`src/rtl/s_o_pkg.sv`:
```
// s_o_pkg: shared definitions between the S/O command sequencer and the
// s_o_function responder: one-hot symbol codes, FSM state encoding and a
// small helper for sizing the unit counter.
package s_o_pkg;

    // Symbol request codes on func_start (11 is invalid and ignored).
    localparam logic [1:0] FUNC_NONE = 2'b00;
    localparam logic [1:0] FUNC_S    = 2'b10;
    localparam logic [1:0] FUNC_O    = 2'b01;

    typedef enum logic [2:0] {
        ST_IDLE = 3'd0,
        ST_ON   = 3'd1,
        ST_OFF  = 3'd2,
        ST_TAIL = 3'd3,
        ST_DONE = 3'd4
    } state_t;

    function automatic int max4(input int a, input int b, input int c, input int d);
        int m;
        m = a;
        if (b > m) m = b;
        if (c > m) m = c;
        if (d > m) m = d;
        return m;
    endfunction

endpackage

```
`src/rtl/s_o_unit_timer.sv`:
```
// s_o_unit_timer: divides clk down to Morse time units.
//   clk, rst_n  : clock, asynchronous active-low reset
//   clear       : forces the cycle counter back to 0
//   run         : counting enable
//   unit_tick   : one-cycle pulse on the last cycle of every UNIT_CYCLES
//                 cycles while run is high
module s_o_unit_timer #(
    parameter int UNIT_CYCLES = 5_000_000
) (
    input  logic clk,
    input  logic rst_n,
    input  logic clear,
    input  logic run,
    output logic unit_tick
);

    // Counter runs 0..UNIT_CYCLES-1 and clears on its terminal count, so it
    // never wraps. With UNIT_CYCLES == 1 it sits at 0 and ticks every cycle.
    localparam int CW = (UNIT_CYCLES > 1) ? $clog2(UNIT_CYCLES) : 1;
    localparam logic [CW-1:0] TERM = CW'(UNIT_CYCLES - 1);

    logic [CW-1:0] cnt_q;

    always_ff @(posedge clk or negedge rst_n) begin
        if (!rst_n)
            cnt_q <= '0;
        else if (clear)
            cnt_q <= '0;
        else if (run)
            cnt_q <= (cnt_q == TERM) ? '0 : cnt_q + 1'b1;
    end

    assign unit_tick = run && (cnt_q == TERM);

endmodule

```
`src/rtl/s_o_function.sv`:
```
// s_o_function: responder to the S/O command sequencer. Plays the Morse
// pattern for the requested symbol on pin_out and pulses func_done once the
// pattern and its trailing letter gap are complete.
//   clk, rst_n  : clock, asynchronous active-low reset
//   func_start  : symbol request (10 = S, 01 = O, 00 = none, 11 = invalid)
//   func_done   : one-cycle completion pulse
//   pin_out     : registered Morse output, active-high
module s_o_function
    import s_o_pkg::*;
#(
    parameter int UNIT_CYCLES = 5_000_000,
    parameter int DIT_UNITS   = 1,
    parameter int DAH_UNITS   = 3,
    parameter int GAP_UNITS   = 1,
    parameter int TAIL_UNITS  = 3
) (
    input  logic       clk,
    input  logic       rst_n,
    input  logic [1:0] func_start,
    output logic       func_done,
    output logic       pin_out
);

    localparam int MAXU = max4(DAH_UNITS, DIT_UNITS, GAP_UNITS, TAIL_UNITS);
    localparam int UW   = $clog2(MAXU + 1);

    // Unit targets held as "last unit index" so expiry is a single compare.
    localparam logic [UW-1:0] DIT_LAST  = UW'(DIT_UNITS - 1);
    localparam logic [UW-1:0] DAH_LAST  = UW'(DAH_UNITS - 1);
    localparam logic [UW-1:0] GAP_LAST  = UW'(GAP_UNITS - 1);
    localparam logic [UW-1:0] TAIL_LAST = UW'(TAIL_UNITS - 1);

    state_t        state_q, state_d;
    logic          sym_o_q, sym_o_d;     // 1 = O (dah elements), 0 = S
    logic [1:0]    elem_q,  elem_d;
    logic [UW-1:0] unit_q,  unit_d;
    logic          armed_q, armed_d;
    logic          pin_q,   pin_d;
    logic          done_q,  done_d;

    logic          unit_tick;
    logic          timing;
    logic          req_valid;
    logic [UW-1:0] on_last;

    // The cycle counter only runs while a timed state is active; holding it
    // clear otherwise guarantees every element starts on a fresh unit.
    assign timing    = (state_q == ST_ON) || (state_q == ST_OFF) || (state_q == ST_TAIL);
    assign req_valid = (func_start == FUNC_S) || (func_start == FUNC_O);
    assign on_last   = sym_o_q ? DAH_LAST : DIT_LAST;

    s_o_unit_timer #(
        .UNIT_CYCLES (UNIT_CYCLES)
    ) u_timer (
        .clk       (clk),
        .rst_n     (rst_n),
        .clear     (!timing),
        .run       (timing),
        .unit_tick (unit_tick)
    );

    always_ff @(posedge clk or negedge rst_n) begin
        if (!rst_n) begin
            state_q <= ST_IDLE;
            sym_o_q <= 1'b0;
            elem_q  <= '0;
            unit_q  <= '0;
            armed_q <= 1'b1;
            pin_q   <= 1'b0;
            done_q  <= 1'b0;
        end else begin
            state_q <= state_d;
            sym_o_q <= sym_o_d;
            elem_q  <= elem_d;
            unit_q  <= unit_d;
            armed_q <= armed_d;
            pin_q   <= pin_d;
            done_q  <= done_d;
        end
    end

    always_comb begin
        state_d = state_q;
        sym_o_d = sym_o_q;
        elem_d  = elem_q;
        unit_d  = unit_q;
        armed_d = armed_q;
        pin_d   = 1'b0;
        done_d  = 1'b0;

        unique case (state_q)
            ST_IDLE: begin
                // Arming only happens here, so a request still held from the
                // previous symbol can never retrigger.
                if (armed_q && req_valid) begin
                    state_d = ST_ON;
                    sym_o_d = (func_start == FUNC_O);
                    elem_d  = '0;
                    unit_d  = '0;
                    pin_d   = 1'b1;
                end else if (func_start == FUNC_NONE) begin
                    armed_d = 1'b1;
                end
            end
            ST_ON: begin
                pin_d = 1'b1;
                if (unit_tick) begin
                    if (unit_q == on_last) begin
                        unit_d  = '0;
                        pin_d   = 1'b0;
                        state_d = (elem_q == 2'd2) ? ST_TAIL : ST_OFF;
                    end else begin
                        unit_d = unit_q + 1'b1;
                    end
                end
            end
            ST_OFF: begin
                if (unit_tick) begin
                    if (unit_q == GAP_LAST) begin
                        unit_d  = '0;
                        elem_d  = elem_q + 2'd1;
                        pin_d   = 1'b1;
                        state_d = ST_ON;
                    end else begin
                        unit_d = unit_q + 1'b1;
                    end
                end
            end
            ST_TAIL: begin
                if (unit_tick) begin
                    if (unit_q == TAIL_LAST) begin
                        unit_d  = '0;
                        done_d  = 1'b1;
                        armed_d = 1'b0;
                        state_d = ST_DONE;
                    end else begin
                        unit_d = unit_q + 1'b1;
                    end
                end
            end
            ST_DONE: begin
                state_d = ST_IDLE;
            end
            default: begin
                state_d = ST_IDLE;
            end
        endcase
    end

    assign pin_out   = pin_q;
    assign func_done = done_q;

endmodule

```
`config.mk`:
```
export PLATFORM = ihp-sg13g2
export DESIGN_NAME = s_o_function
export DESIGN_NICKNAME = d
export VERILOG_FILES = /design/src/rtl/s_o_pkg.sv /design/src/rtl/s_o_unit_timer.sv /design/src/rtl/s_o_function.sv
export SDC_FILE = /design/constraint.sdc
export NUM_CORES = 1
export LEC_CHECK = 0
export ABC_AREA = 1
export BUFFER_PORTS_ARGS = -buffer_cell sg13g2_buf_2
export CAP_MARGIN = 20
export CORE_MARGIN = 17
export CORE_UTILIZATION = 37
export CTS_BUF_LIST = sg13g2_buf_4 sg13g2_buf_8 sg13g2_buf_16
export DETAILED_ROUTE_END_ITERATION = 16
export GPL_ROUTABILITY_DRIVEN = 0
export PLACE_DENSITY = 0.57
export REMOVE_ABC_BUFFERS = 1
export SETUP_SLACK_MARGIN = 0.2
export SYNTH_ARGS = -nofsm -noshare
export SYNTH_HDL_FRONTEND = slang
export SYNTH_SLANG_ARGS = --single-unit
```
`constraint.sdc`:
```
create_clock -name clk -period 1.8 [get_ports clk]
set_clock_uncertainty 0.05 [all_clocks]
set_input_delay 0.36 -clock clk [delete_from_list [all_inputs] [get_ports clk]]
set_output_delay 0.36 -clock clk [all_outputs]
set_load 0.005 [all_outputs]
```
==> results of run 1 <==
## worst register-to-register path: stages, from the launching register on
cell      delay, ns
dfrbpq_2       0.19
nand2_2        0.06
buf_1          0.07
buf_1          0.06
buf_1          0.07
buf_1          0.07
buf_1          0.06
buf_1          0.06
buf_1          0.07
buf_1          0.07
buf_1          0.06
buf_1          0.06
buf_1          0.06
buf_1          0.06
buf_1          0.07
buf_1          0.07
buf_1          0.07
nor2_1         0.09
nor2_1         0.06
nor3_1         0.09
## where the power goes
part	internal (mW)	total (mW)	switching (mW)
sequential	0.995	0.996	0.000376
combinational	0.00386	0.0159	0.0120
clock	0.193	0.374	0.181
## area by class of cell
class | count | area (um^2) | area share
repair buffers | 48 | 359 | 0.0999
clock inverters | 6 | 32.7 | 0.00909
flip-flops and latches | 34 | 1670 | 0.464
inverters | 36 | 203 | 0.0565
clock buffers | 9 | 131 | 0.0363
multi-input cells | 131 | 1200 | 0.334
## repair_timing
item | in CTS | in global routing
gates resized for setup | 3 | 12
hold buffers | 0 | 0
pin swaps | 10 | 8
setup buffers | 14 | 21
setup endpoints to repair | 8 | 10
cloned | 0 | 0
## registers in the layout, summed over array words and instances, names as in the netlist
| signal | cells |
|---|---|
| elem_q | 2 |
| state_q | 3 |
| armed_q | 1 |
| sym_o_q | 1 |
| unit_q | 2 |
| u_timer.cnt_q | 23 |
| func_done | 1 |
| pin_out | 1 |
## path summary, 6_finish.rpt
kind	start	endpoint	slack (ns)	cells past startpoint
worst max-delay path	u_timer.cnt_q[0]$_DFF_PN0_	u_timer.cnt_q[3]$_DFF_PN0_	0.15	19
worst min-delay path	u_timer.cnt_q[17]$_DFF_PN0_	u_timer.cnt_q[17]$_DFF_PN0_	0.26	2
worst max register to register	u_timer.cnt_q[0]$_DFF_PN0_	u_timer.cnt_q[3]$_DFF_PN0_	0.15	19
worst min register to register	u_timer.cnt_q[17]$_DFF_PN0_	u_timer.cnt_q[17]$_DFF_PN0_	0.26	2
max in group asynchronous	rst_n	u_timer.cnt_q[8]$_DFF_PN0_	1.08	2
min in group asynchronous	rst_n	u_timer.cnt_q[9]$_DFF_PN0_	0.31	1
## stage by stage
step                      power (mW)  hold slack (ns)
after global placement          1.02            0.219
after floorplan                 1.01            0.208
after CTS                       1.40            0.262
final                           1.39            0.262
after global routing            1.43            0.278
after detailed placement        1.02            0.223
## per-layer routing
| layer | vias to the layer above | wire [um] |
|---|---|---|
| Metal5 | - | 0 |
| Metal4 | 0 | 193 |
| Metal3 | 27 | 2110 |
| Metal2 | 605 | 2660 |
| Metal1 | 802 | - |
## cells in the final DEF (no fill, tap or decap), types with 4 or more instances in the layout
| cell | netlist | routed |
|---|---|---|
| buf_2 | 0 | 6 |
| buf_4 | 0 | 9 |
| nor3_2 | 5 | 5 |
| o21ai_1 | 13 | 13 |
| nand2_1 | 18 | 14 |
| inv_2 | 0 | 4 |
| nand2b_1 | 4 | 4 |
| nand3_1 | 8 | 8 |
| a21oi_1 | 7 | 5 |
| nor3_1 | 25 | 25 |
| inv_1 | 36 | 38 |
| dfrbpq_1 | 34 | 33 |
| nor2_1 | 34 | 32 |
| buf_1 | 1 | 42 |
| nand2_2 | 2 | 6 |
## kinds of logic (layout without fill, tap and decap cells)
logic type / count (synthesis) / count (layout) / synth area share
AO/OA/AOI/OAI: 20 / 20 / 0.0600
AND/OR/NAND/NOR: 110 / 110 / 0.318
buffers and inverters: 37 / 99 / 0.0671
flip-flops: 34 / 34 / 0.550
XOR/XNOR: 1 / 1 / 0.00480
==> impl_metrics.env, run 1 <==
export IMPL_fin_cells=264
export IMPL_setup_slack_ns=0.146
export IMPL_firstDrtPassIters=4
export IMPL_cts_tree="done"
export IMPL_cpPeakStageDelay_ns=0.19
export IMPL_path_buf_inv=15
export IMPL_synth_cell_types=20
export IMPL_vias_per_cell=5.43
export IMPL_io_pins=6
export IMPL_slew_viol_final=0
export IMPL_clockBufferDepth=2
export IMPL_nNetsFinal=264
export IMPL_cts_buffers=9
export IMPL_drtIter0Drc=76
export IMPL_pre_cts_slack_ns=0.0151
export IMPL_cts_root_buf="buf_4"
export IMPL_diodes=0
export IMPL_p_leak_nw=275
export IMPL_yosys_warnings=1
export IMPL_synth_top_flop_cell="dfrbpq_1"
export IMPL_die_area_um2=15500
export IMPL_yosysMostFrequentCell="inv_1"
export IMPL_busiest_layer="Metal2"
export IMPL_min_period_ns=1.65
export IMPL_syn_area_um2=3030
export IMPL_area_growth_pct=18.8
export IMPL_num_rows=23
export IMPL_final_area_um2=3590
export IMPL_cp_cell_sequence="nand2_2 -> buf_1 -> buf_1 -> buf_1 -> buf_1 -> buf_1 -> buf_1 -> buf_1 -> buf_1 -> buf_1 -> buf_1 -> buf_1 -> buf_1 -> buf_1 -> buf_1 -> buf_1 -> nor2_1 -> nor2_1 -> nor3_1"
export IMPL_core_um2=7800
export IMPL_port_buffers=5
export IMPL_fmax_mhz=604
export IMPL_grt_pass1_vias=1375
export IMPL_antenna_found_initial=0
export IMPL_synthTopCellsByCount="inv_1 (36), dfrbpq_1 (34), nor2_1 (34), nor3_1 (25), nand2_1 (18)"
export IMPL_hpwl_um=3290
export IMPL_critPathLaunchType="flop"
export IMPL_drc=0
export IMPL_path_common_cell="buf_1"
export IMPL_clk_latency_ns=0.22
export IMPL_syn_inst=202
export IMPL_crit_fanout=2
export IMPL_synth_seq_cells=34
export IMPL_dieHeight_um=124
export IMPL_cp_arrival_ns=1.70
export IMPL_critPathTopFamily="buffers and inverters"
export IMPL_maxCapViolCount=0
export IMPL_die_x_um=124
export IMPL_fin_setup_tns_ns=0
export IMPL_worstMarginPinSlew_ns=0.382
export IMPL_worstSetupEndpointType="flop"
export IMPL_grt_start_max_net_pins=9
export IMPL_drt_total_wl_um=4970
export IMPL_synthTopCellsByArea="dfrbpq_1 (55%), nor2_1 (8.2%), nor3_1 (7.5%), inv_1 (6.5%), nand2_1 (4.3%)"
export IMPL_hold_viol=0
export IMPL_tapcell_inserted=0
export IMPL_place_inst=214
export IMPL_yosysSeqAreaShare=0.550
export IMPL_crit_type="flop to flop"
export IMPL_cts_clk_slew_worst_paths_ns=0.04
export IMPL_min_path_type="flop to flop"
export IMPL_required_ns=1.84
export IMPL_p_per_area_nw_per_um2=386
export IMPL_synth_top_area_frac=0.550
export IMPL_fillers=489
export IMPL_rsz0062_at_grt="yes"
export IMPL_clock_sinks=34
export IMPL_grt_overflow=0
export IMPL_placed_area_um2=3120
export IMPL_synth_top_area_cell="dfrbpq_1"
export IMPL_h_tree_depth=3
export IMPL_outcome="completed"
export IMPL_detail_route_wl_per_cell_um=18.8
export IMPL_metal3_usage=0.0768
export IMPL_grt_pass1_wl_um=7760
export IMPL_drv_fanout=0
export IMPL_fin_util=0.461
export IMPL_slowest_stage="dfrbpq_2"
export IMPL_peakVddDrop_mv=2.16
export IMPL_post_route_period_util=0.919
export IMPL_max_slew_margin_rel=0.847
export IMPL_grt_use_metal4=0
export IMPL_start_util=0.388
export IMPL_grtUsageTotal=0.0457
export IMPL_drive_above_1_share=0.144
export IMPL_setup_viol=0
export IMPL_ant_nets=0
export IMPL_use_metal2=0.110
export IMPL_vias=1434
export IMPL_synth_avg_cell_area_um2=15.0
No activity file was read; power rests on OpenSTA's default activity.
==> run 2, diff against run 1 <==
--- a/config.mk
+++ b/config.mk
@@ -13,7 +13,7 @@
 export CTS_BUF_LIST = sg13g2_buf_4 sg13g2_buf_8 sg13g2_buf_16
 export DETAILED_ROUTE_END_ITERATION = 16
 export GPL_ROUTABILITY_DRIVEN = 0
-export PLACE_DENSITY = 0.57
+export PLACE_DENSITY = 0.59
 export REMOVE_ABC_BUFFERS = 1
 export SETUP_SLACK_MARGIN = 0.2
 export SYNTH_ARGS = -nofsm -noshare
==> constraint.sdc (replaced) <==
create_clock -name clk -period 1.52 [get_ports clk]
set_clock_uncertainty 0.05 [all_clocks]
set_input_delay 0.304 -clock clk [delete_from_list [all_inputs] [get_ports clk]]
set_output_delay 0.304 -clock clk [all_outputs]
set_load 0.005 [all_outputs]
==> run 2 against run 1 <==
  * The flow now finishes with violations (setup timing)
  * Sequential power increased by 18%
  * Die area unchanged
  * First-iteration DRC count increased by 64%
  * Worst setup slack got worse by 0.18 ns
  * Largest power group unchanged
==> impl_metrics.env, run 2 (same netlist as run 1, synthesis figures left out) <==
export IMPL_largest_reg_flops=23
export IMPL_final_common_cell="buf_1"
export IMPL_critPathLaunchType="flop"
export IMPL_place_inst=230
export IMPL_pre_cts_slack_ns=-0.0315
export IMPL_vias=1545
export IMPL_area_growth_pct=34.5
export IMPL_worstMarginPinSlew_ns=0.250
export IMPL_min_path_type="input port to async pin"
export IMPL_die_area_um2=15500
export IMPL_nNetsFinal=303
export IMPL_fmax_mhz=645
export IMPL_wl_metal2_um=3110
export IMPL_detail_route_wl_per_cell_um=17.9
export IMPL_hold_viol=0
export IMPL_multi_input_area_um2=1330
export IMPL_cts_hold_buf=0
export IMPL_cts_clk_slew_worst_paths_ns=0.04
export IMPL_core_um2=7800
export IMPL_dr_wl_metal4_um=249
export IMPL_grtUsageTotal=0.0519
export IMPL_peakVddDrop_mv=2.92
export IMPL_cp_arrival_ns=1.60
export IMPL_fin_hold_ws_ns=0.243
export IMPL_hpwl_um=3420
export IMPL_clk_latency_ns=0.22
export IMPL_worstSetupEndpointType="flop"
export IMPL_crit_type="flop to flop"
export IMPL_top_register="u_timer.cnt_q"
export IMPL_start_util=0.388
export IMPL_cts_tree="done"
export IMPL_grt_overflow=0
export IMPL_clock_sinks=34
export IMPL_vias_per_cell=5.10
export IMPL_num_rows=23
export IMPL_firstDrtPassIters=4
export IMPL_route_metal3_wl_um=2060
export IMPL_outcome="finished with violations"
export IMPL_diodes=0
export IMPL_die_x_um=124
export IMPL_ant_nets=0
export IMPL_p_per_area_nw_per_um2=404
export IMPL_critPathTopFamily="buffers and inverters"
export IMPL_antenna_found_initial=0
export IMPL_grt_pass1_vias=1537
export IMPL_mostFrequentLayoutCells="buf_1 (66), inv_1 (34), dfrbpq_1 (32)"
export IMPL_drc=0
export IMPL_io_pins=6
export IMPL_cpPeakStageDelay_ns=0.19
export IMPL_cp_cell_sequence="inv_1 -> nor3_2 -> nand4_1 -> buf_1 -> buf_1 -> buf_1 -> buf_1 -> buf_1 -> buf_1 -> buf_1 -> buf_2 -> nor2_2 -> and2_2 -> nor2_2 -> nor3_2"
export IMPL_slew_viol_final=0
export IMPL_required_ns=1.57
export IMPL_dieHeight_um=124
export IMPL_seq_area_um2=1670
export IMPL_path_buf_inv=9
export IMPL_drtIter0Drc=125
export IMPL_crit_fanout=3
export IMPL_maxCapViolCount=0
export IMPL_drt_total_wl_um=5420
export IMPL_min_period_ns=1.55
export IMPL_h_tree_depth=3
export IMPL_fin_util=0.522
export IMPL_slowest_stage="dfrbpq_1"
export IMPL_port_buffers=5
export IMPL_p_leak_nw=244
export IMPL_max_slew_margin_rel=0.900
export IMPL_cts_root_buf="buf_4"
export IMPL_fillers=494
export IMPL_grt_start_max_net_pins=9
export IMPL_finalPower_mw=1.64
export IMPL_drv_fanout=0
export IMPL_cts_buffers=9
export IMPL_rsz0062_at_grt="yes"
export IMPL_setup_slack_ns=-0.0294
export IMPL_grt_pass1_wl_um=8830
export IMPL_tapcell_inserted=0
export IMPL_path_common_cell="buf_1"
export IMPL_top_regs="u_timer.cnt_q x23, state_q x3"
export IMPL_post_route_period_util=1.02
export IMPL_setup_viol=5
export IMPL_clockBufferDepth=2
export IMPL_violations="setup timing"
export IMPL_fin_cells=303
export IMPL_drive_above_1_share=0.277
[run 2: layout make-up]
type / instances / share of cell area
clock buffers: 9 / 0.0321
clock inverters: 6 / 0.00802
inverters: 36 / 0.0517
multi-input cells: 131 / 0.326
flip-flops and latches: 34 / 0.410
repair buffers: 87 / 0.172
[run 2: routing by layer]
metal | GRT usage | share of wire
Metal2 | 0.137 | 0.57
Metal3 | 0.0772 | 0.38
Metal4 | 0.000920 | 0.046
Metal5 | 0 | 0
[run 2: repair_timing]
| item | in CTS | in global routing |
|---|---|---|
| resized for setup | 40 | 20 |
| setup buffers | 35 | 23 |
| pin swaps | 10 | 14 |
| setup endpoints to repair | 15 | 27 |
[run 2: power by group]
group | switching (mW) | internal (mW)
combinational | 0.0143 | 0.00503
clock | 0.217 | 0.228
sequential | 0.000422 | 1.18
[run 2: worst paths after layout]
check                                             end  slack (ns)                        from  cells after the start
max                        u_timer.cnt_q[9]$_DFF_PN0_       -0.03  u_timer.cnt_q[2]$_DFF_PN0_                     15
min                             elem_q[0]$_DFFE_PN0P_        0.24                       rst_n                      1
max reg2reg                u_timer.cnt_q[9]$_DFF_PN0_       -0.03  u_timer.cnt_q[2]$_DFF_PN0_                     15
min reg2reg                       armed_q$_DFFE_PN1P_        0.26         armed_q$_DFFE_PN1P_                      2
max in group asynchronous  u_timer.cnt_q[8]$_DFF_PN0_        0.79                       rst_n                      3
min in group clk                  armed_q$_DFFE_PN1P_        0.25               func_start[0]                      3
[run 2: through the flow]
step / instance area [um^2] / setup TNS [ns]
2_1_floorplan: 3020 / -0.362
3_3_place_gp: 3250 / 0
5_1_grt: 4070 / -2.54
6_report: 4070 / -0.0874
3_5_place_dp: 3250 / -0.0877
4_1_cts: 3820 / -0.0215
==> run 3, diff against run 2 <==
==> constraint.sdc (replaced) <==
create_clock -name clk -period 1.3 [get_ports clk]
set_clock_uncertainty 0.05 [all_clocks]
set_input_delay 0.26 -clock clk [delete_from_list [all_inputs] [get_ports clk]]
set_output_delay 0.26 -clock clk [all_outputs]
set_load 0.005 [all_outputs]
==> run 3 against run 2 <==
  * The flow still finishes with violations (setup timing)
  * First-iteration DRC count fell by 7.2%
  * Critical path type unchanged
  * Clock power increased by 17%
  * Combinational power increased by 35%
  * Count of clock-buffer cells in the layout stayed put
  * Critical endpoint is now u_timer.cnt_q[17]$_DFF_PN0_
  * Sequential share of layout area shrank 2.2 points
  * Sequential cell count unchanged
  * Utilization is 3.0 points higher
  * Hold slack lost 0.056 ns
  * Fmax fell by 3.8%
  * Die area is the same
==> impl_metrics.env, run 3 (same netlist as run 1, synthesis figures left out) <==
export IMPL_outcome="finished with violations"
export IMPL_violations="setup timing"
export IMPL_antenna_found_initial=0
export IMPL_core_um2=7800
export IMPL_placed_area_um2=3550
export IMPL_cts_root_buf="buf_4"
export IMPL_grt_start_max_net_pins=9
export IMPL_num_rows=23
export IMPL_firstDrtPassIters=4
export IMPL_r2r_cells=13
export IMPL_top_regs="u_timer.cnt_q x23, state_q x3"
export IMPL_final_area_um2=4300
export IMPL_fillers=467
export IMPL_die_area_um2=15500
export IMPL_hpwl_um=3580
export IMPL_critPathLaunchType="flop"
export IMPL_switchingPower_uw=273
export IMPL_wl_metal2_um=3260
export IMPL_cts_tree="done"
export IMPL_tapcell_inserted=0
export IMPL_finalPower_mw=1.93
export IMPL_vias=1637
export IMPL_top_register="u_timer.cnt_q"
export IMPL_diodes=0
export IMPL_crit_end="u_timer.cnt_q[17]$_DFF_PN0_"
export IMPL_largest_reg_flops=23
export IMPL_comb_power_share=0.014
export IMPL_drt_total_wl_um=5650
export IMPL_area_growth_pct=42.1
export IMPL_crit_path_start="u_timer.cnt_q[1]$_DFF_PN0_"
export IMPL_drc=0
export IMPL_die_x_um=124
export IMPL_io_pins=6
export IMPL_swShare=0.142
export IMPL_cts_clk_slew_worst_paths_ns=0.04
export IMPL_route_metal3_wl_um=2210
export IMPL_fmax_mhz=621
export IMPL_seq_area_um2=1670
export IMPL_ant_nets=0
export IMPL_p_leak_nw=237
export IMPL_cts_hold_buf=0
export IMPL_slew_viol_final=0
export IMPL_worstMarginPinSlew_ns=0.305
export IMPL_min_path_type="input port to async pin"
export IMPL_setup_slack_ns=-0.311
export IMPL_detail_route_wl_per_cell_um=17.9
export IMPL_pre_cts_slack_ns=-0.199
export IMPL_multi_input_area_um2=1320
export IMPL_post_route_period_util=1.24
export IMPL_clk_latency_ns=0.23
export IMPL_port_buffers=5
export IMPL_r2r_end="u_timer.cnt_q[17]$_DFF_PN0_"
export IMPL_fin_util=0.551
export IMPL_final_common_cell="buf_1"
export IMPL_crit_type="flop to flop"
export IMPL_drv_fanout=0
export IMPL_grt_overflow=0
export IMPL_hold_viol=0
export IMPL_start_util=0.388
export IMPL_intPower_mw=1.65
export IMPL_reg2reg_slack_ns=-0.31
export IMPL_required_ns=1.35
export IMPL_rsz0062_at_grt="yes"
export IMPL_setup_viol=22
export IMPL_vias_per_cell=5.20
export IMPL_min_period_ns=1.61
export IMPL_grt_pass1_wl_um=8730
export IMPL_grtUsageTotal=0.0513
export IMPL_cts_buffers=9
export IMPL_h_tree_depth=3
export IMPL_crit_fanout=3
export IMPL_pwr_share_seq=0.715
export IMPL_worstSetupEndpointType="flop"
export IMPL_dr_wl_metal4_um=186
export IMPL_maxCapViolCount=0
export IMPL_drtIter0Drc=116
export IMPL_grt_pass1_vias=1609
export IMPL_drive_above_1_share=0.260
export IMPL_clockBufferDepth=2
export IMPL_max_slew_margin_rel=0.878
export IMPL_clock_sinks=34
export IMPL_nNetsFinal=315
export IMPL_p_clk_frac=0.271
export IMPL_cp_arrival_ns=1.66
export IMPL_mostFrequentLayoutCells="buf_1 (74), inv_1 (34), dfrbpq_1 (32)"
export IMPL_peakVddDrop_mv=3.82
export IMPL_dieHeight_um=124
export IMPL_r2r_start="u_timer.cnt_q[1]$_DFF_PN0_"
export IMPL_p_per_area_nw_per_um2=448
run 3: how the worst min path moves through the flow:
stage | cells past startpoint | end | from | slack [ns]
after floorplan | 1 | u_timer.cnt_q[0]$_DFF_PN0_ | u_timer.cnt_q[0]$_DFF_PN0_ | 0.21
final | 1 | elem_q[0]$_DFFE_PN0P_ | rst_n | 0.19
after detailed placement | 2 | elem_q[1]$_DFFE_PN0P_ | elem_q[1]$_DFFE_PN0P_ | 0.25
after global routing | 1 | elem_q[1]$_DFFE_PN0P_ | rst_n | 0.16
after global placement | 2 | elem_q[1]$_DFFE_PN0P_ | elem_q[1]$_DFFE_PN0P_ | 0.25
after CTS | 1 | elem_q[0]$_DFFE_PN0P_ | rst_n | 0.17
run 3: cell type report:
| type | count | area share |
|---|---|---|
| multi-input combinational | 131 | 0.306 |
| timing repair buffer | 99 | 0.215 |
| clock buffer | 9 | 0.0304 |
| inverter | 36 | 0.0523 |
| clock inverter | 6 | 0.00759 |
| sequential | 34 | 0.388 |
run 3: stage by stage:
step	TNS [ns]	hold WS (ns)	cells
2_1_floorplan	-2.23	0.208	201
3_3_place_gp	-1.89	0.253	271
3_5_place_dp	-2.22	0.255	271
4_1_cts	-2.10	0.174	301
5_1_grt	-7.74	0.161	315
6_report	-4.33	0.187	315
run 3: power groups by stage:
stage | Clock, mW | Combinational [mW] | Sequential (mW)
after floorplan | 0 | 0.00170 | 1.39
after global placement | 0 | 0.0262 | 1.39
after detailed placement | 0 | 0.0266 | 1.39
after CTS | 0.542 | 0.0269 | 1.38
after global routing | 0.587 | 0.0295 | 1.38
final | 0.522 | 0.0262 | 1.38
run 3: worst max-delay path, cell delays in order (launching register included):
cell      delay [ns]
dfrbpq_2        0.19
nand2_2         0.06
nor3_2          0.09
nand4_1         0.14
nor3_2          0.11
nand3_1         0.15
nor3_2          0.12
nand3_1         0.12
buf_4           0.11
buf_4           0.07
buf_8           0.07
nor2_2          0.07
nor2_2          0.05
nor3_2          0.08
run 3: timing repair:
action,4_1_cts,5_1_grt
setup endpoints to repair,24,26
pin swaps,7,8
gates resized for setup,36,25
setup buffers,15,14
run 3: layer usage:
metal	share of wire	GRT usage	up-vias
Metal1	-	-	898
Metal2	0.58	0.128	702
Metal3	0.39	0.0816	37
Metal4	0.033	0.00123	0
Metal5	0	0	-
